## config.mk

```make
export PLATFORM = ihp-sg13g2
export DESIGN_NAME = lsu_mem_ctrl
export DESIGN_NICKNAME = d
export VERILOG_FILES = /design/src/rtl/lsu_mem_ctrl_pkg.sv /design/src/rtl/lsu_load_ext.sv /design/src/rtl/lsu_mem_ctrl.sv
export SDC_FILE = /design/constraint.sdc
export NUM_CORES = 1
export LEC_CHECK = 0
export CORE_MARGIN = 35
export CORE_UTILIZATION = 45
export CTS_CLUSTER_SIZE = 8
export DETAILED_ROUTE_END_ITERATION = 6
export DONT_BUFFER_PORTS = 1
export PLACE_DENSITY = 0.67
export SYNTH_ARGS = -nofsm -noshare
export SYNTH_HDL_FRONTEND = slang
export SYNTH_SLANG_ARGS = --single-unit
```

## constraint.sdc

```tcl
create_clock -name iClock -period 2.6 [get_ports iClock]
set_input_delay 0.13 -clock iClock [delete_from_list [all_inputs] [get_ports iClock]]
set_output_delay 0.13 -clock iClock [all_outputs]
set_load 0.03 [all_outputs]
```

## src/rtl/lsu_mem_ctrl_pkg.sv

```systemverilog
// Shared configuration for the load/store control stage: widths, funct3
// encodings, state encodings and the request legality check.
package lsu_mem_ctrl_pkg;

  localparam int LSU_DATA_WIDTH = 64;
  localparam int LSU_BYTE_WIDTH = 8;

  // Load funct3 encodings
  localparam logic [2:0] F3_LB  = 3'b000;
  localparam logic [2:0] F3_LH  = 3'b001;
  localparam logic [2:0] F3_LW  = 3'b010;
  localparam logic [2:0] F3_LD  = 3'b011;
  localparam logic [2:0] F3_LBU = 3'b100;
  localparam logic [2:0] F3_LHU = 3'b101;
  localparam logic [2:0] F3_LWU = 3'b110;

  // Store funct3 encodings
  localparam logic [2:0] F3_SB  = 3'b000;
  localparam logic [2:0] F3_SH  = 3'b001;
  localparam logic [2:0] F3_SW  = 3'b010;
  localparam logic [2:0] F3_SD  = 3'b011;

  // Controller state encodings
  localparam logic [1:0] ST_IDLE   = 2'd0;
  localparam logic [1:0] ST_ACCESS = 2'd1;
  localparam logic [1:0] ST_RESP   = 2'd2;

  // A request that must not reach memory: an encoding with no defined
  // access, or an address that is not a multiple of the access size.
  function automatic logic req_faults(input logic       write,
                                      input logic [2:0] funct3,
                                      input logic [2:0] addr_lo);
    logic illegal;
    logic misaligned;
    illegal = write ? funct3[2] : (funct3 == 3'b111);
    case (funct3[1:0])
      2'd1:    misaligned = addr_lo[0];
      2'd2:    misaligned = (addr_lo[1:0] != 2'b00);
      2'd3:    misaligned = (addr_lo != 3'b000);
      default: misaligned = 1'b0;
    endcase
    return illegal | misaligned;
  endfunction

endpackage

```

## src/rtl/lsu_load_ext.sv

```systemverilog
// Combinational load-result extraction: selects byte/half/word/double from
// the raw memory word and sign- or zero-extends it by funct3.
module lsu_load_ext
  import lsu_mem_ctrl_pkg::*;
#(
  parameter int DATA_WIDTH = LSU_DATA_WIDTH
) (
  input  logic [2:0]            funct3,
  input  logic [DATA_WIDTH-1:0] raw,
  output logic [DATA_WIDTH-1:0] result
);

  // Size/extension select; undefined encodings yield zero
  always_comb begin
    result = '0;
    case (funct3)
      F3_LB:   result = {{(DATA_WIDTH-8){raw[7]}}, raw[7:0]};
      F3_LH:   result = {{(DATA_WIDTH-16){raw[15]}}, raw[15:0]};
      F3_LW:   result = {{(DATA_WIDTH-32){raw[31]}}, raw[31:0]};
      F3_LD:   result = raw;
      F3_LBU:  result = {{(DATA_WIDTH-8){1'b0}}, raw[7:0]};
      F3_LHU:  result = {{(DATA_WIDTH-16){1'b0}}, raw[15:0]};
      F3_LWU:  result = {{(DATA_WIDTH-32){1'b0}}, raw[31:0]};
      default: result = '0;
    endcase
  end

endmodule

```

## src/rtl/lsu_mem_ctrl.sv

```systemverilog
// Load/store control stage: accepts one request, checks alignment, drives a
// single-cycle memory access and returns the (extended) result via a
// valid/ready response.
module lsu_mem_ctrl
  import lsu_mem_ctrl_pkg::*;
#(
  parameter int DATA_WIDTH = LSU_DATA_WIDTH,
  parameter int BYTE_WIDTH = LSU_BYTE_WIDTH
) (
  input  logic                  iClock,
  input  logic                  iReset,
  input  logic                  iReqValid,
  output logic                  oReqReady,
  input  logic                  iReqWrite,
  input  logic [2:0]            iReqFunct3,
  input  logic [DATA_WIDTH-1:0] iReqAddr,
  input  logic [DATA_WIDTH-1:0] iReqData,
  output logic                  oRespValid,
  input  logic                  iRespReady,
  output logic [DATA_WIDTH-1:0] oRespData,
  output logic                  oRespMisalign,
  output logic                  oMemRdEn,
  output logic [DATA_WIDTH-1:0] oMemRdAddr,
  input  logic [DATA_WIDTH-1:0] iMemRdData,
  output logic                  oMemWrEn,
  output logic [DATA_WIDTH-1:0] oMemWrAddr,
  output logic [DATA_WIDTH-1:0] oMemWrData,
  output logic [BYTE_WIDTH-1:0] oMemWrLen
);

  logic [1:0]            state;
  logic                  write_q;
  logic [2:0]            funct3_q;
  logic [DATA_WIDTH-1:0] addr_q;
  logic [DATA_WIDTH-1:0] data_q;
  logic [DATA_WIDTH-1:0] resp_data_q;
  logic                  misalign_q;
  logic [DATA_WIDTH-1:0] ext_data;

  lsu_load_ext #(
    .DATA_WIDTH (DATA_WIDTH)
  ) u_load_ext (
    .funct3 (funct3_q),
    .raw    (iMemRdData),
    .result (ext_data)
  );

  // Request capture, state sequencing and response registration
  always_ff @(posedge iClock) begin
    if (iReset) begin
      state       <= ST_IDLE;
      write_q     <= 1'b0;
      funct3_q    <= '0;
      addr_q      <= '0;
      data_q      <= '0;
      resp_data_q <= '0;
      misalign_q  <= 1'b0;
    end else begin
      case (state)
        ST_IDLE: begin
          if (iReqValid) begin
            write_q     <= iReqWrite;
            funct3_q    <= iReqFunct3;
            addr_q      <= iReqAddr;
            data_q      <= iReqData;
            resp_data_q <= '0;
            if (req_faults(iReqWrite, iReqFunct3, iReqAddr[2:0])) begin
              misalign_q <= 1'b1;
              state      <= ST_RESP;
            end else begin
              misalign_q <= 1'b0;
              state      <= ST_ACCESS;
            end
          end
        end
        ST_ACCESS: begin
          resp_data_q <= write_q ? '0 : ext_data;
          state       <= ST_RESP;
        end
        ST_RESP: begin
          if (iRespReady) begin
            resp_data_q <= '0;
            misalign_q  <= 1'b0;
            state       <= ST_IDLE;
          end
        end
        default: state <= ST_IDLE;
      endcase
    end
  end

  assign oReqReady     = (state == ST_IDLE);
  assign oRespValid    = (state == ST_RESP);
  assign oRespData     = resp_data_q;
  assign oRespMisalign = misalign_q;

  // Enables are decoded from registered state only; gating by iReset keeps a
  // reset that lands during ACCESS from letting the access through.
  assign oMemRdEn   = (state == ST_ACCESS) && !write_q && !iReset;
  assign oMemWrEn   = (state == ST_ACCESS) &&  write_q && !iReset;
  assign oMemRdAddr = addr_q;
  assign oMemWrAddr = addr_q;
  assign oMemWrData = data_q;
  assign oMemWrLen  = {{(BYTE_WIDTH-1){1'b0}}, 1'b1} << funct3_q[1:0];

endmodule

```

## Yosys cells after proc, flatten, opt, wreduce, memory -nomap -nowiden

Index checks and enable logic that the tools add are counted.

- Bits in registers: 199
- Bits of input ports: 200
- Output and inout port bits: 269
- Word-level logic and storage cells: 57

- Equal/unequal tests: 14
- Shift operators: 1
- Multiplexer cells: 18
- Bitwise gates (word level): 1
- Reduce and logical (&&, ||, !) cells: 16

Operators with widths:

| cell | number |
|---|---|
| case mux 64 bit (7 select lines) | 1 |
| two-way mux 64 bit | 3 |
| case mux 64 bit (3 select lines) | 1 |
| equality test 3 bit (second input constant) | 4 |
| << shifter 1 x 2 -> 8 bit (first input constant) | 1 |
| two-way mux 1 bit | 7 |
| equality test 2 bit (second input constant) | 3 |
| equality test 3 x 2 -> 1 bit (second input constant) | 2 |
| two-way mux 2 bit | 3 |
| case mux 2 bit (3 select lines) | 1 |
| AND reduction 3 bit | 2 |
| nonzero test 3 bit | 2 |
| equality test 2 x 1 -> 1 bit (second input constant) | 2 |
| logical AND 1 bit | 4 |
| AND reduction 2 bit | 2 |
| nonzero test 2 bit | 2 |
| equality test 3 x 1 -> 1 bit (second input constant) | 1 |
| zero test 3 bit | 1 |
| case mux 1 bit (3 select lines) | 1 |
| zero test 1 bit | 2 |
| zero test 2 bit | 1 |
| != test 2 x 1 -> 1 bit (second input constant) | 1 |
| != test 2 bit (second input constant) | 1 |
| case mux 1 bit (2 select lines) | 1 |
| bitwise OR 1 bit | 1 |

## Longest topological paths before layout

Gate-level depths: netlist of the first run.

- Depth after elaboration: 9
- Mapped depth: 8
- Gate-level depth less buffers: 4

## By module

From an unflattened synthesis of the first run, not the netlist that was laid out.

- Cell total of the unflattened synthesis: 1020
- Area, all modules: 17571.8 µm²

Modules (own cells, without submodules):

| module | instances | cells an instance | area an instance (µm²) | seq. area each (µm²) |
|---|---|---|---|---|
| lsu_mem_ctrl | 1 | 893 | 16223.7 | 9748.8 |
| lsu_load_ext | 1 | 127 | 1348.1 | 0.0 |

## Least setup slack after synthesis of the first run

Ideal clock, no wire load.

- Path kind: register to register
- Start point: register funct3_q[1]
- End point: register resp_data_q[24] (netlist: oRespData[24])
- Setup time: 117 ps
- Arrival time: 986 ps
- Data required time: 2483 ps
- Slack: 1496 ps
- Cell stages (with the launch flop): 8
- Buffers on the path: 3
- Clock period less this slack: 1104 ps
- Path through: dfrbpq_1 -> buf_2 -> nor2b_1 -> a22oi_1 -> buf_2 -> buf_2 -> a21oi_1 -> a21o_1

- Word-level cells in the longest chain between the ends: 4
- Elaborated cells on any way between the ends: 10
- Those cells by class: eq/ne (6); mux (3); reduce/logical (1)

RTL lines:

| item | line | text |
|---|---|---|
| from (decl) | lsu_mem_ctrl.sv:33 | `logic [2:0] funct3_q;` |
| from (signal assigned) | lsu_mem_ctrl.sv:63 | `funct3_q <= iReqFunct3;` |
| equality test 3 bit, or another cell as far along | lsu_load_ext.sv:16 | `case (funct3)` |
| case mux 64 bit (7 select lines) (*) | lsu_load_ext.sv:16 |  |
| two-way mux 64 bit (*) | lsu_mem_ctrl.sv:77 | `resp_data_q <= write_q ? '0 : ext_data;` |
| case mux 64 bit (3 select lines) (*) | lsu_mem_ctrl.sv:59 | `case (state)` |
| to (signal assigned) | lsu_mem_ctrl.sv:77 |  |
| to (decl) | lsu_mem_ctrl.sv:36 | `logic [DATA_WIDTH-1:0] resp_data_q;` |

Mark *: on every way between the ends. The rest lies on a longest branch, timed or not.
A chain may end at the register's enable or synchronous reset.

## Worst setup path after layout of the first run

- Start point: register state[1]
- End point: register addr_q[60] (netlist: oMemRdAddr[60])

- Word-level cells in the longest chain between the ends: 2

RTL lines:

| item | line | text |
|---|---|---|
| from (decl) | lsu_mem_ctrl.sv:31 | `logic [1:0] state;` |
| from (signal assigned) | lsu_mem_ctrl.sv:51 | `state <= ST_IDLE;` |
| from (signal assigned) | lsu_mem_ctrl.sv:69 | `state <= ST_RESP;` |
| from (signal assigned) | lsu_mem_ctrl.sv:72 | `state <= ST_ACCESS;` |
| zero test 2 bit | lsu_mem_ctrl.sv:59 |  |
| AND reduction 2 bit (no line) | - |  |
| to (signal assigned) | lsu_mem_ctrl.sv:64 | `addr_q <= iReqAddr;` |
| to (decl) | lsu_mem_ctrl.sv:34 | `logic [DATA_WIDTH-1:0] addr_q;` |

No other way between the ends.

==> impl_metrics.json, run 1 <==
{
  "post_cts_resized": 0,
  "tns_ns": 0,
  "grt_overflow": 0,
  "slew_headroom": 0.7974,
  "fmax_mhz": 491.8,
  "yosysSeqAreaShare": 0.5898,
  "synth_top_area_share": 0.5898,
  "die_x_um": 261.7,
  "ctsHoldBuffers": 236,
  "start_util": 0.4660,
  "synth_area_mm2": 0.01653,
  "clk_latency_ns": 0.37,
  "cp_max_fo": 8,
  "min_period_over_period": 0.7820,
  "finalSetupViolCount": 0,
  "avgRoutedWirePerCell_um": 38.70,
  "yosysWarnings": 1,
  "power_density_mw_per_mm2": 354.5,
  "peakVddDrop_mv": 4.047,
  "cts-root-buf": "buf_8",
  "required_ns": 2.85,
  "port_buffers": 0,
  "first_pass_iters": 5,
  "dp_cells": 1118,
  "rsz0062_at_grt": "no",
  "final_common_cell": "nand2_1",
  "fin_worst_skew_ns": 0.008276,
  "grt_pass1_vias": 8365,
  "dpl.hpwl_um": 38490,
  "cts_tree": "done",
  "highest_layer": "Metal5",
  "synth_area_leaders": "dfrbpq_1, nand2_1, a21oi_1",
  "crit_slowest_cell": "dlygate4sd3_1",
  "cp.arrival_ns": 2.29,
  "vias": 8599,
  "core_mm2": 0.03547,
  "fill_cells": 1590,
  "fin_hold_ws_ns": -0.09047,
  "metal4_length_um": 2455,
  "layout_common_cells": "nand2_1, dlygate4sd3_1, dfrbpq_1, tiehi, a21oi_1",
  "drt-total-wl_um": 55150,
  "hold_violations": 91,
  "max_cap_violations": 0,
  "htree_levels": 5,
  "drv_slew": 0,
  "clk_pin_slew_ns": 0.03,
  "netlist_instances": 986,
  "final_area_mm2": 0.02280,
  "syn2layout_area_growth_pct": 37.93,
  "finalNonFillerCells": 1425,
  "max_stage_delay_ns": 0.41,
  "min_path_type": "primary input to flip-flop",
  "ys_types": 30,
  "vias_per_cell": 6.034,
  "total_power_w": 0.008083,
  "track_usage": 0.09971,
  "core.rowCount": 49,
  "detail_route.iter0.violations": 768,
  "dieArea_mm2": 0.06847,
  "cts_setup_buffers": 0,
  "nets": 1620,
  "grt_pass1_wl_um": 74740,
  "avgSynthCellArea_um2": 16.77,
  "die_y_um": 261.7,
  "crit_top_cell": "buf_1",
  "status": "finished with violations",
  "clock_path_buffers": 3,
  "drc": 0,
  "cts_sinks": 199,
  "globalplace.congestion": 0.6060,
  "drive_gt1_frac": 0.03930,
  "crit_chain": "nand2b_1 > or2_1 > buf_1 > buf_1 > buf_1 > nand2_1 > a21oi_1 > dlygate4sd3_1",
  "worst_pin_slew_ns": 0.5080,
  "drv_fanout": 1,
  "violations": "hold timing, fanout limit",
  "tap_cells": 0,
  "r2r_slack_ns": 0.57,
  "antenna_found_initial": 0,
  "n_antenna_cell": 0,
  "end_kind": "flip-flop",
  "cp-start-kind": "flip-flop",
  "fin_crit_ns": 2.033,
  "drt-metal2-wl_um": 27990,
  "wl_metal3_um": 24230,
  "placed_area_mm2": 0.01716,
  "synth.largest_area_cell": "dfrbpq_1",
  "power.leakage_nw": 990.4,
  "numCtsBuffers": 49,
  "ant_nets": 0,
  "ys_ff_latch": 199,
  "io_pins": 469,
  "regArea_mm2": 0.009749,
  "worstSetupPathType": "flip-flop to flip-flop",
  "grt_max_degree": 145,
  "multi_input_area_mm2": 0.005331
}
stage by stage:
stage          utilization  setup slack [ns]
2_1_floorplan            -             1.496
3_3_place_gp        0.4838             1.061
3_5_place_dp        0.4838             1.019
4_1_cts             0.6359            0.6637
5_1_grt             0.6428            0.3822
6_report            0.6428            0.5667
synthesized netlist by cell type:
cell type  instances
a221oi_1           2
nor3_1             3
tielo              1
or2_1              3
o21ai_1           36
or3_1              2
buf_4             14
buf_8              5
mux2_1             1
xor2_1             1
and3_1             2
nand2b_2           1
nor2_2             1
nand2b_1           3
nor2b_2            1
nor3_2             1
buf_16             3
buf_1            104
a21oi_1          190
tiehi              1
a22oi_1           18
and2_1             2
buf_2             20
nor2b_1            7
nor2_1            11
nand2_1          306
nand3_1           15
inv_1              8
a21o_1            25
dfrbpq_1         199
worst paths after layout:
| kind | to | cells after the start | from |
|---|---|---|---|
| hold reg to reg | oRespData[37]$_SDFFE_PP0P_ | 2 | oRespData[37]$_SDFFE_PP0P_ |
| hold / removal | oMemRdAddr[50]$_SDFFE_PP0P_ | 1 | iReset |
| setup reg to reg | oMemRdAddr[60]$_SDFFE_PP0P_ | 8 | state[1]$_SDFFE_PP0P_ |
| setup / recovery | oMemRdAddr[60]$_SDFFE_PP0P_ | 8 | state[1]$_SDFFE_PP0P_ |
cell type report:
cell class | count | share of cell area
Sequential cell | 199 | 0.4275
Multi-Input combinational cell | 631 | 0.2338
Timing Repair Buffer | 328 | 0.2045
Clock buffer | 49 | 0.06597
Tie cell | 203 | 0.06461
Inverter | 8 | 0.001910
Clock inverter | 7 | 0.001671
flip-flops by register name (all words and copies together), names as in the netlist:
| signal | count |
|---|---|
| state | 2 |
| oRespMisalign | 1 |
| oMemRdAddr | 64 |
| funct3_q | 3 |
| oMemWrData | 64 |
| write_q | 1 |
| oRespData | 64 |
power by group:
part	switching, W	internal, W	total, W
logic	0.000324	0.000317	0.000641
clock network	0.000956	0.00184	0.00279
registers	0.000311	0.00434	0.00465
total	0.00159	0.00649	0.00808
per-layer routing:
metal   vias to the layer above  GRT usage
Metal1                     4019          -
Metal5                        -   0.002598
Metal4                       19   0.003081
Metal3                      405     0.1572
Metal2                     4156     0.2444
cells by family (layout without fill, tap and decap cells):
logic type                count (synthesis)  after routing  synth area share
other                                     2            203         0.0008781
DFF                                     199            199            0.5898
muxes                                     1              1          0.001098
buffers and inverters                   154            392           0.08693
xor gates and xnor gates                  1              1         0.0008781
AOI/OAI and AO/OA                       271            271            0.1568
and+or+nand+nor                         358            358            0.1637
critical path, delay by kind of cell, from the launching register on:
| kind | cells | cell delay [ns] |
|---|---|---|
| buffers and inverters | 4 | 1.07 |
| DFF | 1 | 0.23 |
| AOI/OAI and AO/OA | 1 | 0.13 |
| and+or+nand+nor | 3 | 0.48 |
No activity file was read; power rests on OpenSTA's default activity.
==> run 2: changes to the inputs <==
--- a/config.mk
+++ b/config.mk
@@ -5,12 +5,13 @@
 export SDC_FILE = /design/constraint.sdc
 export NUM_CORES = 1
 export LEC_CHECK = 0
+export ABC_AREA = 1
 export CORE_MARGIN = 35
 export CORE_UTILIZATION = 45
 export CTS_CLUSTER_SIZE = 8
 export DETAILED_ROUTE_END_ITERATION = 6
 export DONT_BUFFER_PORTS = 1
-export PLACE_DENSITY = 0.67
+export PLACE_DENSITY = 0.7
 export SYNTH_ARGS = -nofsm -noshare
 export SYNTH_HDL_FRONTEND = slang
 export SYNTH_SLANG_ARGS = --single-unit
==> constraint.sdc (replaced) <==
create_clock -name iClock -period 1.7 [get_ports iClock]
set_input_delay 0.085 -clock iClock [delete_from_list [all_inputs] [get_ports iClock]]
set_output_delay 0.085 -clock iClock [all_outputs]
set_load 0.03 [all_outputs]
==> run 2 against run 1 <==
  * The run ends with fanout limit unresolved
  * Clock skew grew 0.0073 ns
  * Global-route usage down 0.34 points
  * Clock power increased by 53%
  * Hold slack improved by 0.11 ns
  * Synthesized area grew 4.4%
  * Utilization down 2.8 points
  * Sequential power up 59%
  * Setup slack lost 0.45 ns
  * Via count grew 2.6%
  * Critical path type unchanged
  * Non-clock buffer count up 12
  * Largest cell class unchanged
  * First-iteration DRC count is 7.2% lower
==> impl_metrics.json, run 2 <==
{
  "status": "finished with violations",
  "violations": "fanout limit",
  "synth_common_cells": "a21oi_1, dfrbpq_1, nand2_1",
  "worstSetupPathType": "flip-flop to flip-flop",
  "globalplace.congestion": 0.6250,
  "dpl.hpwl_um": 39380,
  "synth_top_area_share": 0.5651,
  "ys_types": 22,
  "synth_area_leaders": "dfrbpq_1, a21oi_1, nand2_1",
  "netlist_instances": 1101,
  "cp-start-kind": "flip-flop",
  "cts_sinks": 199,
  "tap_cells": 0,
  "n_antenna_cell": 0,
  "antenna_found_initial": 0,
  "core_mm2": 0.03766,
  "nets": 1746,
  "setup_slack_ns": 0.1127,
  "clk_pin_slew_ns": 0.03,
  "place_ws_ns": 0.3631,
  "min_period_over_period": 0.9337,
  "drc": 0,
  "rsz0062_at_grt": "no",
  "clk_latency_ns": 0.38,
  "fill_cells": 1774,
  "worst_pin_slew_ns": 0.5633,
  "cts-root-buf": "buf_8",
  "track_usage": 0.09626,
  "clock_path_buffers": 3,
  "drv_fanout": 1,
  "synthFlopType": "dfrbpq_1",
  "grt_max_degree": 45,
  "power.leakage_nw": 1104,
  "yosysSeqAreaShare": 0.5651,
  "regArea_mm2": 0.009751,
  "cp_max_fo": 4,
  "grt_overflow": 0,
  "peakVddDrop_mv": 13.13,
  "layout_common_cells": "dlygate4sd3_1, tiehi, a21oi_1, dfrbpq_1, nand2_1",
  "numCtsBuffers": 49,
  "max_cap_violations": 0,
  "drt-total-wl_um": 53300,
  "hold_violations": 0,
  "final_common_cell": "dlygate4sd3_1",
  "die_x_um": 265.8,
  "finalSetupViolCount": 0,
  "avgRoutedWirePerCell_um": 34.36,
  "fin_worst_skew_ns": 0.01556,
  "vias": 8820,
  "cp.arrival_ns": 1.84,
  "avgSynthCellArea_um2": 15.67,
  "r2r_slack_ns": 0.11,
  "power_density_mw_per_mm2": 550.6,
  "synth.largest_area_cell": "dfrbpq_1",
  "ant_nets": 0,
  "min_path_type": "primary input to flip-flop",
  "fin_crit_ns": 1.587,
  "first_pass_iters": 4,
  "grt_pass1_wl_um": 73640,
  "multi_input_area_mm2": 0.005097,
  "drive_gt1_frac": 0.05609,
  "synth_area_mm2": 0.01725,
  "slew_headroom": 0.7753,
  "vias_per_cell": 5.687,
  "htree_levels": 5,
  "final_util": 0.6153,
  "fmax_mhz": 630.0,
  "die_y_um": 265.8,
  "grt_pass1_vias": 8628,
  "io_pins": 469,
  "drv_slew": 0,
  "tns_ns": 0,
  "yosysWarnings": 1,
  "required_ns": 1.96,
  "cts_tree": "done",
  "syn2layout_area_growth_pct": 34.32,
  "end_kind": "flip-flop",
  "start_util": 0.4581,
  "port_buffers": 0,
  "core.rowCount": 51,
  "dieArea_mm2": 0.07065,
  "detail_route.iter0.violations": 713,
  "ys_ff_latch": 199
}
[run 2: cell count changes after synthesis, moves of 5 or more]
cell / previous run / this run
a21o_1: 25 / 0
a21oi_1: 190 / 199
a22oi_1: 18 / 0
buf_1: 104 / 89
buf_4: 14 / 22
buf_8: 5 / 16
inv_1: 8 / 151
nand2_1: 306 / 191
nand2_2: 0 / 5
nand3_1: 15 / 34
nor2_1: 11 / 4
nor2_2: 1 / 7
nor2b_1: 7 / 1
o21ai_1: 36 / 149
[run 2: kinds of logic after synthesis]
family / Yosys count / share of synthesized area
flops: 199 / 0.5651
simple gates: 247 / 0.1111
other cells: 2 / 0.0008414
compound gates: 349 / 0.1838
buf+inv: 304 / 0.1391
[run 2: worst paths after layout]
check | endpoint | depth (start not counted) | startpoint
max reg2reg | oRespMisalign$_SDFFE_PP0P_ | 12 | state[1]$_SDFFE_PP0P_
max | oRespMisalign$_SDFFE_PP0P_ | 12 | state[1]$_SDFFE_PP0P_
min | state[0]$_SDFFE_PP0P_ | 4 | iReqAddr[2]
min reg2reg | write_q$_SDFFE_PP0P_ | 2 | write_q$_SDFFE_PP0P_
[run 2: report_power, final]
part,total [W],switching (W),internal (W)
Combinational,0.00110,0.000617,0.000478
Sequential,0.00739,0.000660,0.00673
Clock,0.00427,0.00147,0.00281
Total,0.0128,0.00274,0.0100
[run 2: final cells by class]
class | instances | area share
sequential | 199 | 0.4208
multi-input combinational | 596 | 0.2200
timing repair buffer | 340 | 0.1913
clock buffer | 49 | 0.06491
tie | 203 | 0.06358
inverter | 157 | 0.03782
clock inverter | 7 | 0.001644
[run 2: critical path, stage by stage (launching register included)]
cell,delay (ns)
dfrbpq_1,0.22
nor2_2,0.21
a21oi_2,0.12
buf_1,0.08
buf_1,0.06
buf_1,0.06
buf_1,0.06
buf_1,0.06
buf_1,0.06
nand2_1,0.04
nand2_1,0.05
a21oi_1,0.08
dlygate4sd3_1,0.38
[run 2: routing by layer]
layer | up-vias | routed length (µm) | GRT usage
Metal2 | 4228 | 26130 | 0.2260
Metal5 | - | 0 | 0
Metal3 | 290 | 25260 | 0.1616
Metal4 | 0 | 1914 | 0.003903
Metal1 | 4302 | - | -
[run 2: through the flow]
stage | power [W] | hold slack (ns) | instances | cell area, µm²
2_1_floorplan | 0.008010 | 0.1995 | 1302 | 18710
5_1_grt | 0.01316 | 0.02459 | 1551 | 23170
4_1_cts | 0.01273 | 0.01816 | 1538 | 23030
3_5_place_dp | 0.008188 | 0.1812 | 1274 | 18100
3_3_place_gp | 0.008162 | 0.1792 | 1274 | 18100
6_report | 0.01276 | 0.02264 | 1551 | 23170
[run 2: repair_timing]
item	in CTS	in global routing
hold endpoints to repair	199	0
setup buffers	0	9
setup endpoints to repair	0	26
gates resized for setup	0	10
hold buffers	208	0
==> run 3: changes to the inputs <==
==> constraint.sdc (replaced) <==
create_clock -name iClock -period 1.7 [get_ports iClock]
set_input_delay 0.34 -clock iClock [delete_from_list [all_inputs] [get_ports iClock]]
set_output_delay 0.34 -clock iClock [all_outputs]
set_load 0.03 [all_outputs]
==> run 3 against run 2 <==
  * The flow still finishes with violations (fanout limit)
  * Highest routed layer is now Metal5
  * Global-route usage down 1.2 points
  * Clock power about the same
  * Hold slack better by 0.0091 ns
  * Register-to-register slack better by 0.21 ns
  * Clock skew down 0.0072 ns
  * Critical path depth down 7
  * Power down 3.1%
  * Utilization down 9.5 points
  * Clock-buffer cell count unchanged
  * Maximum frequency up 7.2%
==> impl_metrics.json, run 3 (synthesis results as in run 2) <==
{
  "finalSetupViolCount": 0,
  "timing.critical_path.buf_inv": 2,
  "fin_crit_ns": 1.480,
  "status": "finished with violations",
  "die_y_um": 265.8,
  "numCtsBuffers": 49,
  "min_path_type": "primary input to flip-flop",
  "clk_pin_slew_ns": 0.03,
  "grt_overflow": 0,
  "tap_cells": 0,
  "rsz0062_at_grt": "no",
  "worstSetupPathType": "flip-flop to primary output",
  "dieArea_mm2": 0.07065,
  "max_stage_delay_ns": 0.25,
  "max_cap_violations": 0,
  "cts_sinks": 199,
  "vias_per_cell": 5.581,
  "peakVddDrop_mv": 9.730,
  "grt_pass1_wl_um": 63450,
  "violations": "fanout limit",
  "crit_family": "simple AND/OR/NAND/NOR gates",
  "required_ns": 1.36,
  "dpl.hpwl_um": 39730,
  "globalplace.congestion": 0.6231,
  "first_pass_iters": 5,
  "cp_max_fo": 7,
  "total_power_w": 0.01237,
  "power_density_mw_per_mm2": 630.5,
  "cts-root-buf": "buf_8",
  "start_util": 0.4581,
  "n_antenna_cell": 0,
  "ant_nets": 0,
  "clk_latency_ns": 0.37,
  "crit_slowest_cell": "dfrbpq_1",
  "worst_pin_slew_ns": 0.3841,
  "fmax_mhz": 675.5,
  "vias": 7395,
  "drv_slew": 0,
  "drv_fanout": 1,
  "track_usage": 0.08432,
  "drc": 0,
  "end_kind": "primary output",
  "htree_levels": 5,
  "tns_ns": 0,
  "crit_chain": "nand2_2 > nor2_2 > inv_2 > nor2_1 > buf_2",
  "min_period_over_period": 0.8709,
  "syn2layout_area_growth_pct": 13.68,
  "cp-start-kind": "flip-flop",
  "grt_pass1_vias": 7394,
  "drive_gt1_frac": 0.06642,
  "hold_violations": 0,
  "ctsHoldBuffers": 0,
  "avgRoutedWirePerCell_um": 35.40,
  "detail_route.iter0.violations": 438,
  "cts_setup_buffers": 0,
  "clock_path_buffers": 3,
  "antenna_found_initial": 0,
  "layout_common_cells": "a21oi_1, dfrbpq_1, tiehi",
  "core_mm2": 0.03766,
  "port_buffers": 0,
  "post_cts_resized": 0,
  "grt_max_degree": 71,
  "cts_tree": "done",
  "core.rowCount": 51,
  "drt-total-wl_um": 46910,
  "io_pins": 469,
  "fill_cells": 2131,
  "nets": 1520,
  "die_x_um": 265.8,
  "fin_worst_skew_ns": 0.008312,
  "power.leakage_nw": 1223,
  "slew_headroom": 0.8468,
  "cp.arrival_ns": 1.14
}
[run 3: final timing paths]
check / cells after the start / endpoint / slack [ns] / start
max: 5 / oMemRdEn / 0.22 / state[0]$_SDFFE_PP0P_
min: 1 / oRespData[11]$_SDFFE_PP0P_ / 0.03 / iReset
max reg2reg: 8 / oMemWrData[51]$_SDFFE_PP0P_ / 0.32 / state[0]$_SDFFE_PP0P_
min reg2reg: 2 / write_q$_SDFFE_PP0P_ / 0.32 / write_q$_SDFFE_PP0P_
[run 3: cell type report]
cell class	instances	area, µm²	share of cell area
clock buffer	49	1504	0.07670
clock inverter	7	38.10	0.001943
inverter	157	876.4	0.04469
multi-input combinational	596	5088	0.2594
sequential	199	9749	0.4971
tie	203	1473	0.07512
timing repair buffer	114	883.6	0.04506
[run 3: where the power goes]
part | switching, W | internal, W | total (W)
Sequential | 0.000650 | 0.00673 | 0.00738
Clock | 0.00144 | 0.00281 | 0.00424
Combinational | 0.000512 | 0.000231 | 0.000743
[run 3: through the flow]
| stage | setup WS, ns | area (µm²) | cells | utilization | hold WS [ns] |
|---|---|---|---|---|---|
| floorplan | 0.4757 | 18710 | 1302 | - | 0.2899 |
| global placement | 0.3598 | 18070 | 1269 | 0.4798 | 0.3079 |
| detailed placement | 0.3196 | 18070 | 1269 | 0.4798 | 0.3134 |
| CTS | 0.1625 | 19610 | 1325 | 0.5207 | 0.03778 |
| global route | 0.07747 | 19610 | 1325 | 0.5207 | 0.02189 |
| finish | 0.2195 | 19610 | 1325 | 0.5207 | 0.03176 |
[run 3: worst reg2reg max path: cells and delay by family, from the launching register on]
| kind | cells | stage delay, ns |
|---|---|---|
| buffers and inverters | 4 | 0.53 |
| AND/OR/NAND/NOR | 2 | 0.32 |
| AO/OA/AOI/OAI | 2 | 0.18 |
| flip-flops | 1 | 0.23 |
[run 3: metal layers]
layer / vias to the layer above / GRT usage / share of wire / wire length [µm]
Metal1: 3850 / - / - / -
Metal2: 3397 / 0.1888 / 0.48 / 22300
Metal3: 146 / 0.1506 / 0.50 / 23500
Metal4: 2 / 0.001281 / 0.023 / 1076
Metal5: - / 0 / 0.00070 / 33
